[config.mk]
export PLATFORM = asap7
export DESIGN_NAME = int_responder_flat
export DESIGN_NICKNAME = d
export VERILOG_FILES = /design/src/rtl/int_responder_if.sv /design/src/rtl/int_responder.sv /design/src/flat_wrapper.sv
export SDC_FILE = /design/constraint.sdc
export NUM_CORES = 1
export LEC_CHECK = 0
export ABC_AREA = 1
export BUFFER_PORTS_ARGS = -buffer_cell BUFx2_ASAP7_75t_R
export CORE_UTILIZATION = 53
export CORNER = WC
export CTS_CLUSTER_DIAMETER = 10
export CTS_CLUSTER_SIZE = 8
export DETAILED_ROUTE_END_ITERATION = 8
export HOLD_SLACK_MARGIN = 8.0
export PLACE_DENSITY = 0.82
export RECOVER_POWER = 25
export SETUP_SLACK_MARGIN = 40.0
export SYNTH_ARGS = -nofsm -noshare
export SYNTH_HDL_FRONTEND = slang
export SYNTH_SLANG_ARGS = --single-unit
[constraint.sdc]
# times in ps, capacitances in fF
create_clock -name CLK -period 670 [get_ports CLK]
set_input_delay 100.5 -clock CLK [delete_from_list [all_inputs] [get_ports CLK]]
set_output_delay 100.5 -clock CLK [all_outputs]
set_load 5 [all_outputs]
[src/rtl/int_responder_if.sv]
// Bundle of the responder's peripheral, register-decode and sequencer signals.
// Purely structural; no latency of its own.
// No backpressure; the sequencer's INT_ACK level is the only handshake.
interface int_responder_if;
  logic [4:0] IRQ;
  logic       REG_SEL;
  logic       REG_WR;
  logic [7:0] DIN;
  logic [7:0] DOUT;
  logic       M1;
  logic       EI_REQ;
  logic       DI_REQ;
  logic       RETI_REQ;
  logic       INT_ACK;
  logic       INT_REQ;
  logic       WAKE;
  logic       VEC_VALID;
  logic [7:0] VECTOR;
  logic       IME;

  // Sequencer / decode / peripheral side
  modport master (
    output IRQ, REG_SEL, REG_WR, DIN, M1, EI_REQ, DI_REQ, RETI_REQ, INT_ACK,
    input  DOUT, INT_REQ, WAKE, VEC_VALID, VECTOR, IME
  );

  // Responder side
  modport slave (
    input  IRQ, REG_SEL, REG_WR, DIN, M1, EI_REQ, DI_REQ, RETI_REQ, INT_ACK,
    output DOUT, INT_REQ, WAKE, VEC_VALID, VECTOR, IME
  );
endinterface

[src/rtl/int_responder.sv]
// Interrupt responder: IF/IE/IME registers, request edge detect, dispatch vector.
// Latency: IRQ edge -> IF next edge; INT_ACK edge -> VECTOR/VEC_VALID after that edge.
// No backpressure: VEC_VALID is held while the sequencer keeps INT_ACK high.
module int_responder (
  input logic            CLK,
  input logic            nRESET,
  int_responder_if.slave bus
);

  typedef enum logic {IDLE, HOLD} state_t;

  state_t     state, state_next;
  logic [4:0] irq_q;
  logic [4:0] if_r;
  logic [7:0] ie_r;
  logic       ime_r;
  logic       ei_pend;
  logic [7:0] vector_r;
  logic       vec_valid_r;

  logic [4:0] set;
  logic       wr_if;
  logic       wr_ie;
  logic [7:0] ie_eff;
  logic [4:0] pend;
  logic       dispatch;
  logic       release_ack;
  logic       pend_any;
  logic [2:0] win;
  logic [4:0] clr;
  logic [4:0] if_next;

  assign set   = bus.IRQ & ~irq_q;
  assign wr_if = bus.REG_WR & ~bus.REG_SEL;
  assign wr_ie = bus.REG_WR & bus.REG_SEL;
  // A same-cycle IE write takes part in the dispatch decision.
  assign ie_eff = wr_ie ? bus.DIN : ie_r;
  assign pend   = if_r & ie_eff[4:0];

  // Dispatch FSM next state and the dispatch/release decisions
  always_comb begin
    state_next  = state;
    dispatch    = 1'b0;
    release_ack = 1'b0;
    case (state)
      IDLE: begin
        if (bus.INT_ACK) begin
          dispatch   = 1'b1;
          state_next = HOLD;
        end
      end
      HOLD: begin
        if (!bus.INT_ACK) begin
          release_ack = 1'b1;
          state_next  = IDLE;
        end
      end
      default: state_next = IDLE;
    endcase
  end

  // Lowest pending request wins; clear only that bit, only on dispatch
  always_comb begin
    win      = 3'd0;
    pend_any = |pend;
    for (int i = 4; i >= 0; i--) begin
      if (pend[i]) win = 3'(i);
    end
    clr = (dispatch && pend_any) ? (5'b00001 << win) : 5'b00000;
  end

  // Edge set beats both the write and the dispatch clear
  assign if_next = ((wr_if ? bus.DIN[4:0] : if_r) & ~clr) | set;

  // FSM state register
  always_ff @(posedge CLK or negedge nRESET) begin
    if (!nRESET) state <= IDLE;
    else         state <= state_next;
  end

  // IF, IE and the request edge detector
  always_ff @(posedge CLK or negedge nRESET) begin
    if (!nRESET) begin
      irq_q <= 5'h00;
      if_r  <= 5'h00;
      ie_r  <= 8'h00;
    end else begin
      irq_q <= bus.IRQ;
      if_r  <= if_next;
      if (wr_ie) ie_r <= bus.DIN;
    end
  end

  // Master enable; EI takes effect only at the following instruction boundary
  always_ff @(posedge CLK or negedge nRESET) begin
    if (!nRESET) begin
      ime_r   <= 1'b0;
      ei_pend <= 1'b0;
    end else if (bus.DI_REQ || dispatch) begin
      ime_r   <= 1'b0;
      ei_pend <= 1'b0;
    end else if (bus.RETI_REQ) begin
      ime_r <= 1'b1;
    end else if (bus.EI_REQ) begin
      ei_pend <= 1'b1;
    end else if (bus.M1 && ei_pend) begin
      ime_r   <= 1'b1;
      ei_pend <= 1'b0;
    end
  end

  // Vector output; a cancelled dispatch returns vector 00
  always_ff @(posedge CLK or negedge nRESET) begin
    if (!nRESET) begin
      vector_r    <= 8'h00;
      vec_valid_r <= 1'b0;
    end else if (dispatch) begin
      vector_r    <= pend_any ? (8'h40 + {2'b00, win, 3'b000}) : 8'h00;
      vec_valid_r <= 1'b1;
    end else if (release_ack) begin
      vec_valid_r <= 1'b0;
    end
  end

  assign bus.DOUT      = bus.REG_SEL ? ie_r : {3'b111, if_r};
  assign bus.WAKE      = |(if_r & ie_r[4:0]);
  assign bus.INT_REQ   = bus.WAKE & ime_r;
  assign bus.VEC_VALID = vec_valid_r;
  assign bus.VECTOR    = vector_r;
  assign bus.IME       = ime_r;

endmodule
[src/flat_wrapper.sv]
// flat-port wrapper written by rule: the top's interface ports become plain ports
module int_responder_flat 
  (CLK, nRESET, bus_IRQ, bus_REG_SEL, bus_REG_WR, bus_DIN, bus_M1, bus_EI_REQ, bus_DI_REQ, bus_RETI_REQ, bus_INT_ACK, bus_DOUT, bus_INT_REQ, bus_WAKE, bus_VEC_VALID, bus_VECTOR, bus_IME);
  int_responder_if bus_i ();
  input logic CLK;
  input logic nRESET;
  input wire logic [$bits(bus_i.IRQ)-1:0] bus_IRQ;
  input wire logic [$bits(bus_i.REG_SEL)-1:0] bus_REG_SEL;
  input wire logic [$bits(bus_i.REG_WR)-1:0] bus_REG_WR;
  input wire logic [$bits(bus_i.DIN)-1:0] bus_DIN;
  input wire logic [$bits(bus_i.M1)-1:0] bus_M1;
  input wire logic [$bits(bus_i.EI_REQ)-1:0] bus_EI_REQ;
  input wire logic [$bits(bus_i.DI_REQ)-1:0] bus_DI_REQ;
  input wire logic [$bits(bus_i.RETI_REQ)-1:0] bus_RETI_REQ;
  input wire logic [$bits(bus_i.INT_ACK)-1:0] bus_INT_ACK;
  output wire logic [$bits(bus_i.DOUT)-1:0] bus_DOUT;
  output wire logic [$bits(bus_i.INT_REQ)-1:0] bus_INT_REQ;
  output wire logic [$bits(bus_i.WAKE)-1:0] bus_WAKE;
  output wire logic [$bits(bus_i.VEC_VALID)-1:0] bus_VEC_VALID;
  output wire logic [$bits(bus_i.VECTOR)-1:0] bus_VECTOR;
  output wire logic [$bits(bus_i.IME)-1:0] bus_IME;
  assign bus_i.IRQ = bus_IRQ;
  assign bus_i.REG_SEL = bus_REG_SEL;
  assign bus_i.REG_WR = bus_REG_WR;
  assign bus_i.DIN = bus_DIN;
  assign bus_i.M1 = bus_M1;
  assign bus_i.EI_REQ = bus_EI_REQ;
  assign bus_i.DI_REQ = bus_DI_REQ;
  assign bus_i.RETI_REQ = bus_RETI_REQ;
  assign bus_i.INT_ACK = bus_INT_ACK;
  assign bus_DOUT = bus_i.DOUT;
  assign bus_INT_REQ = bus_i.INT_REQ;
  assign bus_WAKE = bus_i.WAKE;
  assign bus_VEC_VALID = bus_i.VEC_VALID;
  assign bus_VECTOR = bus_i.VECTOR;
  assign bus_IME = bus_i.IME;
  int_responder u_core (.CLK(CLK), .nRESET(nRESET), .bus(bus_i));
endmodule
Yosys cells after proc, flatten, opt, wreduce, memory -nomap -nowiden:

Cells that the tools add are included.

* word-level logic and storage cells: 58
* bits in registers: 30
* bits of input ports: 22
* latch bits: 0
* memory bits (writable): 0
* output and inout port bits: 20
* memories: 0
* memory bits (read-only): 0

* magnitude comparators: 0
* reductions and logical operators: 10
* $mul: 0
* equality and inequality tests: 2
* bitwise gates (word level): 11
* shifts and indexed selects: 1
* div/mod/pow operators: 0
* $add $sub $neg: 1
* muxes and demuxes: 24

Operators with widths (number)
* 5-bit AND: 4
* 8-bit two-way mux: 2
* 3-bit two-way mux: 5
* 5-bit two-way mux: 3
* 1-bit two-way mux: 14
* 5-bit inverter: 2
* 5-bit OR reduction: 2
* 7-bit by 6-bit adder with 8-bit output, first input constant: 1
* 3-bit nonzero test: 2
* 5-bit bitwise OR: 1
* 1-bit by 3-bit << shifter with 5-bit output, first input constant: 1
* 2-bit AND reduction: 2
* 1-bit AND: 3
* 3-bit by 1-bit inequality test with 1-bit output, second input constant: 1
* 1-bit logical AND: 2
* 2-bit by 1-bit inequality test with 1-bit output, second input constant: 1
* 2-bit nonzero test: 1
* 1-bit logical OR: 1
* 1-bit inverter: 1

Logic depth before layout (Yosys ltp):

Gate-level depths: netlist of the first run.

* word-level depth: 13
* gate-level depth with buffers: 8

Least setup slack after synthesis of the first run:

OpenSTA, ideal clock, no wires.

* path kind: flip-flop to output port
* start point: reg u_core.if_r[4]
* end point: out bus_INT_REQ
* cell stages (with the launch flop): 5
* arrival time: 285.9 ps
* setup slack: 283.6 ps
* required time: 569.5 ps
* cells stage by stage: DFFASRHQNx1 INVx1 AO22x1 OR3x1 AND2x2

* longest elaborated chain between the ends: 3

RTL lines
* from (decl): RTL line int_responder.sv:14 `logic [4:0] if_r;`
* from (signal assigned): RTL line int_responder.sv:89 `if_r <= if_next;`
* 5-bit AND: RTL line int_responder.sv:126 `assign bus.WAKE = |(if_r & ie_r[4:0]);`
* 5-bit OR reduction: RTL line int_responder.sv:126
* named net bus_WAKE: RTL line flat_wrapper.sv:18 `output wire logic [$bits(bus_i.WAKE)-1:0] bus_WAKE;`
* 1-bit AND: RTL line int_responder.sv:127 `assign bus.INT_REQ = bus.WAKE & ime_r;`
* to (decl): RTL line flat_wrapper.sv:17 `output wire logic [$bits(bus_i.INT_REQ)-1:0] bus_INT_REQ;`

The timed path passes the listed nets, and every way through them passes these cells.

Worst setup path after layout of the first run:

* start point: reg u_core.if_r[4]
* end point: out bus_INT_REQ

* longest elaborated chain between the ends: 3

RTL lines (RTL line)
* 5-bit AND: int_responder.sv:126
* 5-bit OR reduction: int_responder.sv:126
* 1-bit AND: int_responder.sv:127

Every way passes these cells.

==> results of run 1 <==
==> final timing paths <==
kind                                                   from                               end  slack, ps
setup / recovery                   u_core.if_r[4]$_DFF_PN0_                       bus_INT_REQ        187
hold / removal                                   bus_IRQ[0]         u_core.irq_q[0]$_DFF_PN0_         16
setup reg to reg                   u_core.ie_r[0]$_DFF_PN0_          u_core.if_r[4]$_DFF_PN0_        296
hold reg to reg            u_core.bus.VECTOR[6]$_DFFE_PN0P_  u_core.bus.VECTOR[6]$_DFFE_PN0P_         80
max in group asynchronous                            nRESET  u_core.bus.VECTOR[6]$_DFFE_PN0P_        582
min in group asynchronous                            nRESET          u_core.ie_r[0]$_DFF_PN0_         43
==> routing by layer <==
layer | wire [um] | GRT usage, % | vias up
M2 | 123 | 13.4 | 762
M4 | 43 | 2.84 | 23
M6 | 0 | 0 | 0
M5 | 22 | 2.92 | 0
M7 | 0 | 0 | -
M1 | - | - | 573
M3 | 156 | 13.0 | 89
==> state kept, by name, indices dropped and copies added (netlist names) <==
name and flops:
u_core.if_r 5, u_core.ei_pend 1, u_core.bus.IME 1, u_core.state 1, u_core.bus.VECTOR 4, u_core.ie_r 8, u_core.bus.VEC_VALID 1, u_core.irq_q 5
==> report_power, final <==
part           internal [mW]  total (mW)  switching, mW
Combinational         0.0121      0.0321         0.0199
Sequential            0.0339      0.0374        0.00347
Clock                0.00756      0.0177         0.0101
==> worst register-to-register path, stage delays in order, from the launching register on <==
cell and delay, ps:
DFFASRHQNx1_ASAP7_75t_R 125, AOI21x1_ASAP7_75t_R 33, INVx2_ASAP7_75t_R 20, AOI21x1_ASAP7_75t_R 46
NOR2x2_ASAP7_75t_R 40, NAND2x2_ASAP7_75t_R 31, NOR3x1_ASAP7_75t_R 30, OAI21x1_ASAP7_75t_R 22
==> layout make-up <==
class                           instances  area, um2  share of cell area (%)
Sequential cell                        26       9.86                    37.8
Multi-Input combinational cell         90       9.17                    35.1
Timing Repair Buffer                   38       2.77                    10.6
Tap cell                               46       1.34                    5.14
Tie cell                               30       1.31                    5.03
Inverter                               28       1.25                    4.80
Clock buffer                            4      0.394                    1.51
==> metrics by stage <==
step	total power, mW	worst slack [ps]	instance area [um2]
2_1_floorplan	0.0635	284	22.5
3_3_place_gp	0.0704	238	25.6
3_5_place_dp	0.0706	233	25.6
4_1_cts	0.0879	180	26.0
5_1_grt	0.0907	170	26.1
6_report	0.0872	187	26.1
==> logic make-up (layout without fill, tap and decap cells) <==
| family | count (synthesis) | in the layout | synth area share (%) |
|---|---|---|---|
| other | 2 | 30 | 0.411 |
| buffers and inverters | 37 | 70 | 10.3 |
| flip-flops | 26 | 26 | 46.3 |
| AND/OR/NAND/NOR | 52 | 52 | 23.6 |
| adder cells (fa/ha/maj) | 1 | 1 | 0.616 |
| AO/OA/AOI/OAI | 37 | 37 | 18.8 |
==> Yosys cell counts <==
master / number / area, um2
AO22x1_ASAP7_75t_R: 1 / 0.131
AND2x2_ASAP7_75t_R: 7 / 0.612
INVx1_ASAP7_75t_R: 26 / 1.14
AOI221x1_ASAP7_75t_R: 1 / 0.204
OAI21x1_ASAP7_75t_R: 9 / 1.05
AOI21x1_ASAP7_75t_R: 7 / 0.816
TIELOx1_ASAP7_75t_R: 1 / 0.0437
NOR2x2_ASAP7_75t_R: 1 / 0.146
NAND2x1_ASAP7_75t_R: 13 / 1.14
MAJx2_ASAP7_75t_R: 1 / 0.131
BUFx6f_ASAP7_75t_R: 1 / 0.146
DFFASRHQNx1_ASAP7_75t_R: 26 / 9.86
NAND3x1_ASAP7_75t_R: 3 / 0.481
NOR3x1_ASAP7_75t_R: 1 / 0.160
OA211x2_ASAP7_75t_R: 1 / 0.117
BUFx3_ASAP7_75t_R: 1 / 0.0875
BUFx2_ASAP7_75t_R: 6 / 0.437
NAND2x2_ASAP7_75t_R: 2 / 0.292
AND3x1_ASAP7_75t_R: 3 / 0.262
AND4x1_ASAP7_75t_R: 1 / 0.102
OAI22x1_ASAP7_75t_R: 2 / 0.292
OR3x1_ASAP7_75t_R: 3 / 0.262
NOR2x1_ASAP7_75t_R: 17 / 1.49
OR2x2_ASAP7_75t_R: 1 / 0.0875
TIEHIx1_ASAP7_75t_R: 1 / 0.0437
INVx2_ASAP7_75t_R: 2 / 0.117
BUFx12f_ASAP7_75t_R: 1 / 0.262
AO21x1_ASAP7_75t_R: 16 / 1.40
==> repair_timing <==
item                                    in CTS  in global routing
endpoints found under the setup margin       0                  0
hold buffers                                 0                  1
hold endpoints to repair                     0                  1
==> impl_metrics.json, run 1 <==
{
  "core_area_um2": 38.9,
  "layout_fillers": 219,
  "mostFrequentLayoutCell": "BUFx2_ASAP7_75t_R",
  "place_congestion": 0.496,
  "clock_tree_from_tritoncts": "done",
  "route.antenna.remaining_nets": 0,
  "proportion_of_layout_cells_with_a_drive_suffix_above_1_pct": 26.4,
  "outcome": "finished, final reports clean",
  "r2r.worst_path.cells": 7,
  "core.rowCount": 23,
  "ir_drop_v": 0.00120,
  "power.leakage_nw": 212,
  "power.density_nw_per_um2": 3340,
  "drv.max_cap_violation_count": 0,
  "crit_path_start_kind": "register",
  "timing.final.crit_period_ps": 483,
  "die_area_um2": 69.5,
  "tns_ps": 0,
  "die_w_um": 8.34,
  "yosysWarnings": 1,
  "rsz0062_at_grt": "false",
  "fmax_mhz": 2070,
  "cts_max_level": 1,
  "post_drt_wl_per_cell_um": 1.32,
  "dr.pass1.iters": 2,
  "initial_core_util_pct": 54.8,
  "min_period_over_period_pct": 72.1,
  "slowest_stage": "DFFASRHQNx1_ASAP7_75t_R",
  "worst_slew_pin_slew_ps": 171,
  "grt_overflow": 0,
  "cell_breakdown_of_the_critical_path": "INVx1 > AO22x1 > OR3x1 > AND2x2 > BUFx2",
  "timing.max_slew.rel_slack_pct": 46.7,
  "syn_inst_count": 155,
  "synth.ff_latch_count": 26,
  "most_used_cells_in_the_layout_excluding_fill_and_tap_cells": "BUFx2_ASAP7_75t_R (41), INVx1_ASAP7_75t_R (26), DFFASRHQNx1_ASAP7_75t_R (26), TIEHIx1_ASAP7_75t_R (26), NOR2x1_ASAP7_75t_R (17)",
  "cts-buffers-inserted": 3,
  "final_core_utilization_pct": 67.1,
  "final-setup-viol-count": 0,
  "grt_usage_pct": 6.53,
  "max_stage_delay_ps": 114,
  "drc_marker_count_from_the_first_detailed_route_iteration": 11,
  "clkSlewWorstSetupHoldPaths_ps": 66,
  "setup.worst_path.end_class": "output pin",
  "syn_avg_cell_area_um2": 0.137,
  "quantity_of_i_o_buffers_inserted_on_ports": 37,
  "grt_start_max_net_pins": 27,
  "ports": 42,
  "ys_seq_area_share_pct": 46.3,
  "worst-endpoint-arrival_ps": 382,
  "critical_path_buf_inv_count": 2,
  "cp_num_cells": 5,
  "ctsLongestPathBuffers": 2,
  "grt_first_pass_wirelength_um": 583,
  "timing_hold_violations_final": 0,
  "cts-root-buf": "BUFx2_ASAP7_75t_R",
  "fin_hold_ws_ps": 16.3,
  "post-place-cells": 257,
  "detailed_place_hpwl_um": 281,
  "diodes": 0,
  "drc": 0,
  "skew_ps": 9.04,
  "postCtsSetupBuffers": 0,
  "die_h_um": 8.34,
  "netlist_area_um2": 21.3,
  "clock_latency_late_sink_ps": 74,
  "synth_cell_type_count": 28,
  "vias_per_cell": 5.52,
  "hold_path_class": "in2reg",
  "tritoncts_num_sinks": 26,
  "first_global_vias": 1391,
  "critical_path.max_fanout": 3,
  "final_cells": 262,
  "drt-total-wl_um": 345,
  "worstPathRequired_ps": 570,
  "holdPathStages": 1,
  "critPathTopFamily": "flip-flops",
  "cts.repair.resized": 0,
  "timing.setup.critical_path_class": "reg2out",
  "via_count": 1447,
  "number_of_pins_with_negative_max_slew_slack_in_the_final_report": 0,
  "finish.net_count": 239,
  "layout-area-overhead-vs-synth_pct": 22.5
}
Power figures use the tool's default switching activity.
==> run 2, diff against run 1 <==
--- a/config.mk
+++ b/config.mk
@@ -5,7 +5,7 @@
 export SDC_FILE = /design/constraint.sdc
 export NUM_CORES = 1
 export LEC_CHECK = 0
-export ABC_AREA = 1
+export ABC_AREA = 0
 export BUFFER_PORTS_ARGS = -buffer_cell BUFx2_ASAP7_75t_R
 export CORE_UTILIZATION = 53
 export CORNER = WC
==> constraint.sdc (replaced) <==
# times in ps, capacitances in fF
create_clock -name CLK -period 480 [get_ports CLK]
set_input_delay 72 -clock CLK [delete_from_list [all_inputs] [get_ports CLK]]
set_output_delay 72 -clock CLK [all_outputs]
set_load 5 [all_outputs]
==> run 2 against run 1 <==
  * Wire length up 24%
  * Power up 42%
  * Clock-buffer cell count down 1
  * Critical endpoint unchanged
  * Clock skew up 1.4 ps
==> impl_metrics.json, run 2 <==
{
  "worstPathRequired_ps": 408,
  "mostFrequentLayoutCell": "BUFx2_ASAP7_75t_R",
  "most_used_cells_in_the_layout_excluding_fill_and_tap_cells": "BUFx2_ASAP7_75t_R (60), DFFASRHQNx1_ASAP7_75t_R (26), TIEHIx1_ASAP7_75t_R (26)",
  "largest_registers": "u_core.ie_r x8, u_core.if_r x5, u_core.irq_q x5",
  "number_of_pins_with_negative_max_slew_slack_in_the_final_report": 0,
  "detailed_place_hpwl_um": 332,
  "clockPowerShare_pct": 17.0,
  "power.switching_fraction_pct": 38.1,
  "clkSlewWorstSetupHoldPaths_ps": 72,
  "finish.net_count": 245,
  "crit_path_start_kind": "register",
  "syn_avg_cell_area_um2": 0.148,
  "drt-total-wl_um": 428,
  "sequential_power_share_pct": 42.7,
  "first_global_vias": 1457,
  "synth-async-reset-ratio_pct": 100,
  "yosysWarnings": 1,
  "ctsLongestPathBuffers": 2,
  "core_area_um2": 38.9,
  "core.rowCount": 23,
  "wl_m3_um": 223,
  "vias_per_cell": 5.90,
  "fmax_mhz": 2330,
  "power.leakage_nw": 230,
  "skew_ps": 10.5,
  "cts-root-buf": "BUFx2_ASAP7_75t_R",
  "tritoncts_num_sinks": 26,
  "proportion_of_layout_cells_with_a_drive_suffix_above_1_pct": 42.8,
  "quantity_of_i_o_buffers_inserted_on_ports": 37,
  "synth_largest_type_area_fraction_pct": 46.5,
  "power.density_nw_per_um2": 4560,
  "grt_usage_pct": 7.54,
  "timing.final.crit_period_ps": 429,
  "place_congestion": 0.514,
  "min_period_over_period_pct": 89.4,
  "dr.pass1.iters": 3,
  "synth_cell_type_count": 31,
  "ports": 42,
  "final_core_utilization_pct": 69.9,
  "syn_inst_count": 143,
  "hold_path_class": "in2async",
  "synth_top_cell_by_area": "DFFASRHQNx1_ASAP7_75t_R",
  "post_synth_most_frequent_cells": "DFFASRHQNx1_ASAP7_75t_R (26), NAND2x1_ASAP7_75t_R (19), INVx1_ASAP7_75t_R (15), OA21x2_ASAP7_75t_R (15), AO21x1_ASAP7_75t_R (13)",
  "synth.area.top_cells": "DFFASRHQNx1_ASAP7_75t_R (46%), NAND2x1_ASAP7_75t_R (7.8%), OA21x2_ASAP7_75t_R (7.2%)",
  "timing.max_slew.rel_slack_pct": 46.2,
  "cell_internal_pwr_mw": 0.0766,
  "ir_drop_v": 0.00170,
  "drc": 0,
  "m4WireLength_um": 40,
  "diodes": 0,
  "cts_max_level": 1,
  "initial_core_util_pct": 54.5,
  "netlist_area_um2": 21.2,
  "cts-buffers-inserted": 3,
  "p_sw_mw": 0.0472,
  "drv.max_cap_violation_count": 0,
  "setup.worst_path.end_class": "output pin",
  "route.layer.m2.wl_um": 139,
  "max_flop_register": "u_core.ie_r",
  "drc_marker_count_from_the_first_detailed_route_iteration": 21,
  "die_area_um2": 69.3,
  "clock_tree_from_tritoncts": "done",
  "worst-endpoint-arrival_ps": 357,
  "timing_hold_violations_final": 0,
  "tns_ps": 0,
  "outcome": "finished, final reports clean",
  "via_count": 1580,
  "grt_start_max_net_pins": 27,
  "die_h_um": 8.32,
  "share_comb_of_total_power_pct": 40.2,
  "synth.ff_latch_count": 26,
  "design_power_total_mw": 0.124,
  "critical_path.max_fanout": 5,
  "timing.setup.critical_path_class": "reg2out",
  "clock_latency_late_sink_ps": 78,
  "ys_seq_area_share_pct": 46.5,
  "largest_register_ff_count": 8,
  "layout_fillers": 204,
  "rsz0062_at_grt": "false",
  "die_w_um": 8.32,
  "post-synth-top-count-cell": "DFFASRHQNx1_ASAP7_75t_R",
  "dr.max_layer_used": "M5",
  "grt_overflow": 0,
  "grt_first_pass_wirelength_um": 645,
  "final-setup-viol-count": 0,
  "post_drt_wl_per_cell_um": 1.60,
  "route.antenna.remaining_nets": 0,
  "cts.repair.resized": 0,
  "worst_slew_pin_slew_ps": 172,
  "layout-area-overhead-vs-synth_pct": 28.3,
  "yosys_most_used_dff": "DFFASRHQNx1_ASAP7_75t_R"
}
[run 2: cell count changes in the layout (fill, tap and decap cells not counted), moves of 6 or more]
cell,delta
BUFx2_ASAP7_75t_R,+19
OA21x2_ASAP7_75t_R,+15
INVx1_ASAP7_75t_R,-11
NOR2x1_ASAP7_75t_R,-11
OAI21x1_ASAP7_75t_R,-7
AOI21x1_ASAP7_75t_R,-6
NAND2x1_ASAP7_75t_R,+6
[run 2: power groups by stage]
stage,clock (mW),combinational [mW],sequential (mW)
3_5_place_dp,0,0.0454,0.0552
4_1_cts,0.0212,0.0467,0.0536
2_1_floorplan,0,0.0362,0.0542
3_3_place_gp,0,0.0448,0.0549
6_report,0.0211,0.0499,0.0530
5_1_grt,0.0225,0.0520,0.0534
[run 2: logic make-up (layout without fill, tap and decap cells)]
logic type,Yosys count,in the layout,share of synthesized area (%)
compound gates,46,46,26.7
simple gates,42,42,17.7
flops,26,26,46.5
buf+inv,26,77,8.12
other cells,2,30,0.413
fa+ha+maj,1,1,0.619
[run 2: final cells by class]
type                            instances  area (um2)  share of cell area, %
Sequential cell                        26        9.86                   36.2
Multi-Input combinational cell         89        9.54                   35.0
Timing Repair Buffer                   57        4.16                   15.3
Tap cell                               46        1.34                   4.93
Tie cell                               30        1.31                   4.82
Inverter                               16       0.714                   2.63
Clock buffer                            3       0.219                  0.804
Clock inverter                          1      0.0729                  0.268
[run 2: per-layer routing]
layer / vias up / global-route usage, %
M1: 604 / -
M2: 839 / 15.9
M3: 105 / 15.5
M4: 32 / 2.38
M5: 0 / 3.14
M6: 0 / 0
M7: - / 0
[run 2: path summary, 6_finish.rpt]
path,slack [ps],to,cells past startpoint,from
worst min-delay path,9,u_core.bus.VECTOR[5]$_DFFE_PN0P_,1,nRESET
min in group CLK,13,u_core.irq_q[2]$_DFF_PN0_,2,bus_IRQ[2]
worst max-delay path,51,bus_INT_REQ,4,u_core.if_r[2]$_DFF_PN0_
max in group asynchronous,421,u_core.ie_r[2]$_DFF_PN0_,1,nRESET
worst min register to register,81,u_core.bus.VECTOR[5]$_DFFE_PN0P_,1,u_core.bus.VECTOR[5]$_DFFE_PN0P_
worst max register to register,94,u_core.if_r[4]$_DFF_PN0_,6,u_core.ie_r[0]$_DFF_PN0_
[run 2: timing repair]
item / CTS / global route
endpoints found under the setup margin: 1 / 1
hold endpoints to repair: 6 / 3
cloned: 0 / 0
hold buffers: 6 / 3
setup buffers: 1 / 8
pin swaps: 0 / 0
[run 2: worst max-delay path: stages, from the launching register on]
cell	delay, ps
DFFASRHQNx1_ASAP7_75t_R	130
OA22x2_ASAP7_75t_R	54
NAND2x1_ASAP7_75t_R	24
AND2x2_ASAP7_75t_R	33
BUFx2_ASAP7_75t_R	40
[run 2: through the flow]
step	std cells	hold WS [ps]	worst slack [ps]	instance area, um2
after global placement	246	80.6	59.1	25.6
after CTS	257	8.13	40.3	26.4
after floorplan	171	43.8	109	22.4
final	268	9.18	50.8	27.2
after detailed placement	246	81.0	50.9	25.6
after global routing	268	9.04	40.3	27.2
